File: src/rtl/day_of_week_calc.sv
// Bus-mapped Gregorian day-of-week coprocessor: bit-serial divide-by-100, date check, bit-serial mod 7.
// Define DOW_IRQ_EN to build the interrupt enable bit and the registered irq output.
module day_of_week_calc #(
    parameter int DATA_W   = 16,
    parameter int YEAR_W   = 14,
    parameter int MIN_YEAR = 1583,
    parameter int MAX_YEAR = 9999
) (
    input  logic              clk,
    input  logic              reset,
    input  logic [2:0]        address,
    input  logic              write,
    input  logic [DATA_W-1:0] writedata,
    input  logic              read,
    output logic [DATA_W-1:0] readdata,
    output logic              irq
);

    localparam int                S_W      = YEAR_W + 1;
    localparam int                CNT_W    = $clog2(YEAR_W + 2);
    localparam logic [YEAR_W-1:0] MIN_Y    = YEAR_W'(MIN_YEAR);
    localparam logic [YEAR_W-1:0] MAX_Y    = YEAR_W'(MAX_YEAR);
    localparam logic [CNT_W-1:0]  DIV_LAST = CNT_W'(YEAR_W - 1);
    localparam logic [CNT_W-1:0]  MOD_LAST = CNT_W'(YEAR_W);

    typedef enum logic [1:0] {IDLE, DIV, CHECK, MOD} state_t;

    state_t            state_q, state_d;
    logic [CNT_W-1:0]  cnt_q, cnt_d;
    logic [YEAR_W-1:0] year_q, year_d;
    logic [3:0]        month_q, month_d;
    logic [4:0]        date_q, date_d;
    logic              done_q, done_d;
    logic              error_q, error_d;
    logic [2:0]        result_q, result_d;
    logic [YEAR_W-1:0] div_q, div_d;
    logic [6:0]        rem_q, rem_d;
    logic [S_W-1:0]    s_q, s_d;

    logic              busy, start, irq_en_rd;
    logic [7:0]        div_t;
    logic [3:0]        mod_t;
    logic [2:0]        mod_r;
    logic              early, leap, valid;
    logic [4:0]        dim;
    logic [YEAR_W-1:0] yp, qp;
    logic [S_W-1:0]    s_calc;
    logic              unused_wd;

    assign unused_wd = ^writedata;
    assign busy      = (state_q != IDLE);
    assign start     = write && (address == 3'd3) && writedata[0] && !busy;

    function automatic logic [2:0] t_off(input logic [3:0] m);
        case (m)
            4'd2, 4'd6:  t_off = 3'd3;
            4'd3, 4'd11: t_off = 3'd2;
            4'd4, 4'd7:  t_off = 3'd5;
            4'd8:        t_off = 3'd1;
            4'd9, 4'd12: t_off = 3'd4;
            4'd10:       t_off = 3'd6;
            default:     t_off = 3'd0;
        endcase
    endfunction

    always_comb begin
        div_t = {rem_q, div_q[YEAR_W-1]};
        mod_t = {rem_q[2:0], s_q[S_W-1]};
        mod_r = (mod_t >= 4'd7) ? 3'(mod_t - 4'd7) : mod_t[2:0];

        // In CHECK, div_q holds Y/100 and rem_q holds Y%100
        early = (month_q < 4'd3);
        leap  = (year_q[1:0] == 2'b00) && ((rem_q != '0) || (div_q[1:0] == 2'b00));
        case (month_q)
            4'd2:                      dim = leap ? 5'd29 : 5'd28;
            4'd4, 4'd6, 4'd9, 4'd11:   dim = 5'd30;
            default:                   dim = 5'd31;
        endcase
        valid = (year_q >= MIN_Y) && (year_q <= MAX_Y) &&
                (month_q >= 4'd1) && (month_q <= 4'd12) &&
                (date_q != '0) && (date_q <= dim);
        yp     = early ? (year_q - YEAR_W'(1)) : year_q;
        qp     = div_q - YEAR_W'(early && (rem_q == '0));
        s_calc = S_W'(yp) + S_W'(yp >> 2) - S_W'(qp) + S_W'(qp >> 2) +
                 S_W'(t_off(month_q)) + S_W'(date_q);
    end

    always_comb begin
        state_d  = state_q;
        cnt_d    = cnt_q;
        year_d   = year_q;
        month_d  = month_q;
        date_d   = date_q;
        done_d   = done_q;
        error_d  = error_q;
        result_d = result_q;
        div_d    = div_q;
        rem_d    = rem_q;
        s_d      = s_q;

        if (write) begin
            case (address)
                3'd0: if (!busy) year_d  = writedata[YEAR_W-1:0];
                3'd1: if (!busy) month_d = writedata[3:0];
                3'd2: if (!busy) date_d  = writedata[4:0];
                3'd3: if (writedata[2]) done_d = 1'b0;
                default: ;
            endcase
        end

        // FSM assignments follow the bus writes so completion overrides a same-cycle W1C
        case (state_q)
            IDLE: begin
                if (start) begin
                    state_d = DIV;
                    cnt_d   = '0;
                    done_d  = 1'b0;
                    error_d = 1'b0;
                    div_d   = year_q;
                    rem_d   = '0;
                end
            end
            DIV: begin
                if (div_t >= 8'd100) begin
                    rem_d = 7'(div_t - 8'd100);
                    div_d = {div_q[YEAR_W-2:0], 1'b1};
                end else begin
                    rem_d = div_t[6:0];
                    div_d = {div_q[YEAR_W-2:0], 1'b0};
                end
                cnt_d = cnt_q + CNT_W'(1);
                if (cnt_q == DIV_LAST) state_d = CHECK;
            end
            CHECK: begin
                if (!valid) begin
                    result_d = 3'd7;
                    error_d  = 1'b1;
                    done_d   = 1'b1;
                    state_d  = IDLE;
                end else begin
                    s_d     = s_calc;
                    rem_d   = '0;
                    cnt_d   = '0;
                    state_d = MOD;
                end
            end
            MOD: begin
                rem_d = {4'b0000, mod_r};
                s_d   = s_q << 1;
                cnt_d = cnt_q + CNT_W'(1);
                if (cnt_q == MOD_LAST) begin
                    result_d = mod_r;
                    done_d   = 1'b1;
                    state_d  = IDLE;
                end
            end
            default: state_d = IDLE;
        endcase
    end

    always_ff @(posedge clk or posedge reset) begin
        if (reset) begin
            state_q  <= IDLE;
            cnt_q    <= '0;
            year_q   <= '0;
            month_q  <= '0;
            date_q   <= '0;
            done_q   <= 1'b0;
            error_q  <= 1'b0;
            result_q <= '0;
            div_q    <= '0;
            rem_q    <= '0;
            s_q      <= '0;
        end else begin
            state_q  <= state_d;
            cnt_q    <= cnt_d;
            year_q   <= year_d;
            month_q  <= month_d;
            date_q   <= date_d;
            done_q   <= done_d;
            error_q  <= error_d;
            result_q <= result_d;
            div_q    <= div_d;
            rem_q    <= rem_d;
            s_q      <= s_d;
        end
    end

`ifdef DOW_IRQ_EN
    logic irq_en_q, irq_en_d, irq_q;

    always_comb begin
        irq_en_d = irq_en_q;
        if (write && (address == 3'd3)) irq_en_d = writedata[1];
    end

    always_ff @(posedge clk or posedge reset) begin
        if (reset) begin
            irq_en_q <= 1'b0;
            irq_q    <= 1'b0;
        end else begin
            irq_en_q <= irq_en_d;
            irq_q    <= done_q & irq_en_q;
        end
    end

    assign irq       = irq_q;
    assign irq_en_rd = irq_en_q;
`else
    assign irq       = 1'b0;
    assign irq_en_rd = 1'b0;
`endif

    always_comb begin
        readdata = '0;
        if (read) begin
            case (address)
                3'd0:    readdata = DATA_W'(year_q);
                3'd1:    readdata = DATA_W'(month_q);
                3'd2:    readdata = DATA_W'(date_q);
                3'd3:    readdata = DATA_W'({error_q, done_q, irq_en_rd, busy});
                3'd4:    readdata = DATA_W'(result_q);
                default: readdata = '0;
            endcase
        end
    end

endmodule

File: config.mk
export PLATFORM = asap7
export DESIGN_NAME = day_of_week_calc
export DESIGN_NICKNAME = d
export VERILOG_FILES = /design/src/rtl/day_of_week_calc.sv
export SDC_FILE = /design/constraint.sdc
export NUM_CORES = 1
export LEC_CHECK = 0
export ABC_AREA = 1
export BUFFER_PORTS_ARGS = -buffer_cell BUFx2_ASAP7_75t_R
export CAP_MARGIN = 15
export CORE_ASPECT_RATIO = 2
export CORE_MARGIN = 1.2
export CORE_UTILIZATION = 50
export CORNER = BC
export DETAILED_ROUTE_END_ITERATION = 8
export GPL_TIMING_DRIVEN = 0
export PLACE_DENSITY = 0.73
export SYNTH_ARGS = -nofsm -noshare
export SYNTH_HDL_FRONTEND = slang
export SYNTH_SLANG_ARGS = --single-unit
export TNS_END_PERCENT = 20
File: constraint.sdc
# times in ps, capacitances in fF
create_clock -name clk -period 1770 [get_ports clk]
set_clock_uncertainty 10 [all_clocks]
set_input_delay 442.5 -clock clk [delete_from_list [all_inputs] [get_ports clk]]
set_output_delay 442.5 -clock clk [all_outputs]
set_load 0.5 [all_outputs]
# Word-level counts from Yosys, hierarchy flattened
# Memory sizes are Yosys's and may differ from the RTL's.
# Index checks and enable logic that the tools add are counted.
# op_classes
add_sub_neg	10
magnitude_cmp	8
n_eq_ne	19
mux	36
bitwise	1
reduce_logical	34
# op_table
cell	n
$pmux W14 S5	1
$mux W14	3
$pmux W15 S2	1
$pmux W14 S2	1
$pmux W7 S4	1
$mux W7	3
$reduce_and A3 Y1	6
$eq A4 B4 Y1 const B	4
$add A14 B12 Y15	1
$add A15 B12 Y15	1
$add A15 B3 Y15	1
$add A15 B5 Y15	1
$mux W15	1
$sub A15 B14 Y15	1
$ge A14 B11 Y1 const B	1
$le A14 B14 Y1 const B	1
$sub A14 B1 Y14	1
$sub A14 B1 Y14 const B	1
$pmux W4 S3	1
$logic_and A1 B1 Y1	10
$mux W1	10
$ne A2 B2 Y1 const B	5
$mux W3	3
$eq A4 B3 Y1 const B	2
other kinds (34)	47
# word_totals
reg_bits	70
rom_bits	48
input_bits	23
n_memories	1
# memory_table
memory	words	width	read_ports	rd_ports_with_merged_regs	write_ports	line	text
(name not given)	16	3	1	0	0	55	case (m)

# Longest topological paths before layout
# depth
word_depth	9
depth_mapped	26
ltp_nobuf	26

# Worst setup path before layout
# OpenSTA, ideal clock, no wires.
# synth_path
kind	input to output
startpoint	in address[0]
endpoint	out readdata[1]
t_arrival_ps	532.7
path_slack_ps	784.8
cell_stages	5
path_buffers	1
cell_sequence	NOR2x1 -> AND2x2 -> BUFx2 -> AO21x1 -> OA21x2
# synth_via
elab_chain_len	3
elab_cells_between_ends	7
# synth_lines
item	line	text
start: declaration	11	input logic [2:0] address,
$eq A3 B3 Y1 (tied with other cells)	217	case (address)
$pmux W14 S5 *	217	
$mux W14 *	216	if (read) begin
end: declaration	15	output logic [DATA_W-1:0] readdata,
# Mark *: on every way between the ends. The rest lies on a longest branch, timed or not.

# Final worst setup path
# Same ends and word-level chain as after synthesis.

==> implementation parameters <==
Parameter                              Value

Timing
  Fmax ... 970 MHz
  Number of slew-limit violations in the final report ... 0
  Number of setup violations in the final report ... 0
  Max transition margin ... 64.4%
  Worst slew pin tran ... 114 ps
  Final total negative setup slack ... 0 ps
  Crit path time final ... 1031 ps
  Final worst-path cycle share ... 58.2%
  Final Hold Viols ... 0
  Setup repair after global routing missed its margin ... false

CTS
  CTS Buf Count ... 9
  Count of hold buffers inserted by post-cts repair ... 0
  Clk sinks ... 70
  Number of buffers added for setup after CTS ... 0
  Worst skew pair latency ... 49 ps
  Register clock-pin slew on the reported worst setup and hold paths ... 20 ps
  Number of gates resized after CTS ... 0
  H-Tree Depth ... 3
  Cell at the root of the clock tree ... BUFx4_ASAP7_75t_R
  Clock tree buffer depth ... 2
  CTS tree ... built

Global routing
  First-pass GRT wire length ... 2920 µm
  Global-route usage over all layers ... 8.69%
  Pin count of the biggest net entering global routing ... 41
  Global-route congestion overflow total ... 0
  Number of global-route vias before repair ... 6,155

Critical path
  R2R Path End ... s_q[13]
  Data arrival time of the worst path ... 578 ps
  Kind of start point of the critical path ... input pin
  Critical path endpoint ... readdata[1]
  Capturing element type of the critical path ... output pin
  Number of cells on the worst reg-to-reg path ... 26
  Data required time at the worst endpoint ... 1318 ps
  Reg-to-reg critical path startpoint ... rem_q[1]
  Top fanout value on the critical path ... 10
  Register-to-register setup slack ... 1124 ps
  Worst Setup Path Type ... in -> out
  CP startpoint ... address[0]

Detailed routing
  Via count ... 6,289
  Routed length per instance ... 1.79 µm
  Wire length the detailed router placed on M2 ... 534 µm
  DR iter-0 viols ... 184
  M4 wirelength from detailed routing ... 99 µm
  Post-route DRC violation count ... 0
  Detailed-route vias per instance ... 6.31
  Top routing layer in use ... M5
  Final WL ... 1780 µm
  Number of antenna-violating nets in the routed design ... 0
  M3 Wirelength ... 1120 µm
  Number of detailed-routing iterations run before antenna repair ... 4

Logic synthesis
  Cell taking the most area after synthesis ... DFFASRHQNx1_ASAP7_75t_R
  Number of storage elements in the synthesis netlist ... 70
  Xor and xnor fraction of the mapped netlist area ... 9.05%
  Mapped Cells ... 735
  Share of the yosys chip area belonging to registers ... 28.8%
  Top cells by count, synth ... INVx1_ASAP7_75t_R, AO21x1_ASAP7_75t_R, NOR2x1_ASAP7_75t_R
  Top cell type's share of synthesized area ... 28.8%
  Synthesized area per cell ... 0.126 µm²
  Prevailing post-synth register cell ... DFFASRHQNx1_ASAP7_75t_R
  FFs w/ async S/R, synth ... 100%
  Total of warnings raised by yosys ... 1
  Dominant combinational cell family by area after synthesis ... simple AND/OR/NAND/NOR gates
  Simple-gate portion of the synthesized area ... 25.0%
  Compound-cell area share of the yosys netlist ... 22.2%
  Leading cell types by total area after synthesis ... DFFASRHQNx1_ASAP7_75t_R, AO21x1_ASAP7_75t_R, NOR2x1_ASAP7_75t_R
  Cell area after synthesis ... 92.3 µm²
  Adder-Cell Fraction of Synth Area ... 6.76%
  Most repeated cell in the gate-level netlist after synthesis ... INVx1_ASAP7_75t_R
  Number of different library cells in the post-synthesis netlist ... 43

Hold path
  Classification of the worst-slack hold path ... reg -> reg
  Beginning of the worst hold path ... s_q[4]
  Hold-critical path depth ... 1

Job
  Max-cap violations ... 0

Final layout
  Count of nets after finishing ... 903
  Diodes inserted ... 0
  Share of final-layout standard cells stronger than drive strength 1 ... 26.8%
  Post-route core utilization ... 57.9%
  Layout area overhead ... 13.3%

Floorplanning
  Floorplan row count ... 70
  Placeable core region ... 181 µm²
  Y dimension of the die ... 21.6 µm
  Horizontal die dimension ... 12.0 µm
  I/O pin count ... 40
  Die area ... 259 µm²
  Initial Utilization ... 51.1%

Placement
  # port buffers ... 34
  RePlAce Congestion ... 0.558
  Detail Placement HPWL ... 1510 µm

Status
  Run status ... finished clean
worst max-delay path, cell delays in order:
cell and delay [ps]:
BUFx2_ASAP7_75t_R 14, NOR2x1_ASAP7_75t_R 22, AND2x2_ASAP7_75t_R 25, BUFx2_ASAP7_75t_R 24
AO21x1_ASAP7_75t_R 20, OA21x2_ASAP7_75t_R 17, BUFx2_ASAP7_75t_R 13
layer usage:
| metal | up-vias | global-route usage (%) |
|---|---|---|
| M1 | 2475 | - |
| M2 | 3550 | 14.7 |
| M3 | 236 | 22.8 |
| M4 | 28 | 1.49 |
| M5 | 0 | 2.24 |
| M6 | 0 | 0 |
| M7 | - | 0 |
per-stage QoR:
step                      area, µm²  instances  hold slack [ps]  setup WS, ps
after floorplan                95.4        806             27.2           785
after global placement          102        980             28.5           742
after detailed placement        102        981             28.9           741
after CTS                       105        997             29.0           741
after global routing            105        997             30.6           737
final                           105        997             28.8           739
how the worst min path moves through the flow:
stage | endpoint | slack, ps
4_1_cts | s_q[4] | 29
6_report | s_q[4] | 29
5_1_grt | s_q[1] | 31
3_5_place_dp | s_q[4] | 29
3_3_place_gp | s_q[1] | 28
2_1_floorplan | s_q[3] | 27
cells by family after synthesis:
| logic type | after synthesis |
|---|---|
| buffers and inverters | 149 |
| flip-flops | 70 |
| AND/OR/NAND/NOR | 234 |
| adder cells (fa/ha/maj) | 32 |
| other | 2 |
| XOR/XNOR | 52 |
| AO/OA/AOI/OAI | 196 |
state kept, by name, indices dropped and copies added, names as in the netlist:
name,count
s_q,15
div_q,14
year_q,14
rem_q,7
date_q,5
cnt_q,4
month_q,4
result_q,3
state_q,2
done_q,1
error_q,1
layout by cell type (no fill, tap or decap), types with 2 or more instances in the layout:
cell / netlist / layout
INVx1_ASAP7_75t_R: 120 / 119
AO21x1_ASAP7_75t_R: 91 / 91
NOR2x1_ASAP7_75t_R: 85 / 85
DFFASRHQNx1_ASAP7_75t_R: 70 / 70
TIEHIx1_ASAP7_75t_R: 1 / 70
BUFx2_ASAP7_75t_R: 19 / 53
XOR2x2_ASAP7_75t_R: 45 / 45
NAND2x1_ASAP7_75t_R: 43 / 43
AND2x2_ASAP7_75t_R: 36 / 36
AND3x1_ASAP7_75t_R: 34 / 34
FAx1_ASAP7_75t_R: 28 / 28
OA21x2_ASAP7_75t_R: 22 / 22
AOI21x1_ASAP7_75t_R: 21 / 21
OAI21x1_ASAP7_75t_R: 19 / 19
AO32x1_ASAP7_75t_R: 14 / 14
OA211x2_ASAP7_75t_R: 11 / 11
BUFx4_ASAP7_75t_R: 1 / 10
NAND2x2_ASAP7_75t_R: 9 / 9
NOR2x2_ASAP7_75t_R: 8 / 8
XNOR2x2_ASAP7_75t_R: 6 / 6
INVx2_ASAP7_75t_R: 5 / 6
AO221x1_ASAP7_75t_R: 5 / 5
AO22x1_ASAP7_75t_R: 5 / 5
OAI22x1_ASAP7_75t_R: 4 / 4
NAND3x1_ASAP7_75t_R: 4 / 4
MAJx2_ASAP7_75t_R: 4 / 4
NOR3x1_ASAP7_75t_R: 3 / 3
NOR3x2_ASAP7_75t_R: 3 / 3
TIELOx1_ASAP7_75t_R: 1 / 3
BUFx12_ASAP7_75t_R: 0 / 3
NAND3x2_ASAP7_75t_R: 2 / 2
OR2x2_ASAP7_75t_R: 2 / 2
OR4x1_ASAP7_75t_R: 2 / 2
AOI211x1_ASAP7_75t_R: 2 / 2
INVx4_ASAP7_75t_R: 0 / 2
final cells by class:
class | count | area [µm²]
Timing Repair Buffer | 35 | 2.80
Tie cell | 73 | 3.19
Multi-Input combinational cell | 514 | 58.1
Buffer | 22 | 1.75
Inverter | 127 | 5.82
Clock buffer | 12 | 1.62
Tap cell | 140 | 4.08
Sequential cell | 70 | 26.5
Clock inverter | 4 | 0.627
Fill cell | 1015 | 76.1
Power is not shown: default switching activity piles up to over one toggle a cycle in this logic, so the estimate is an artifact.
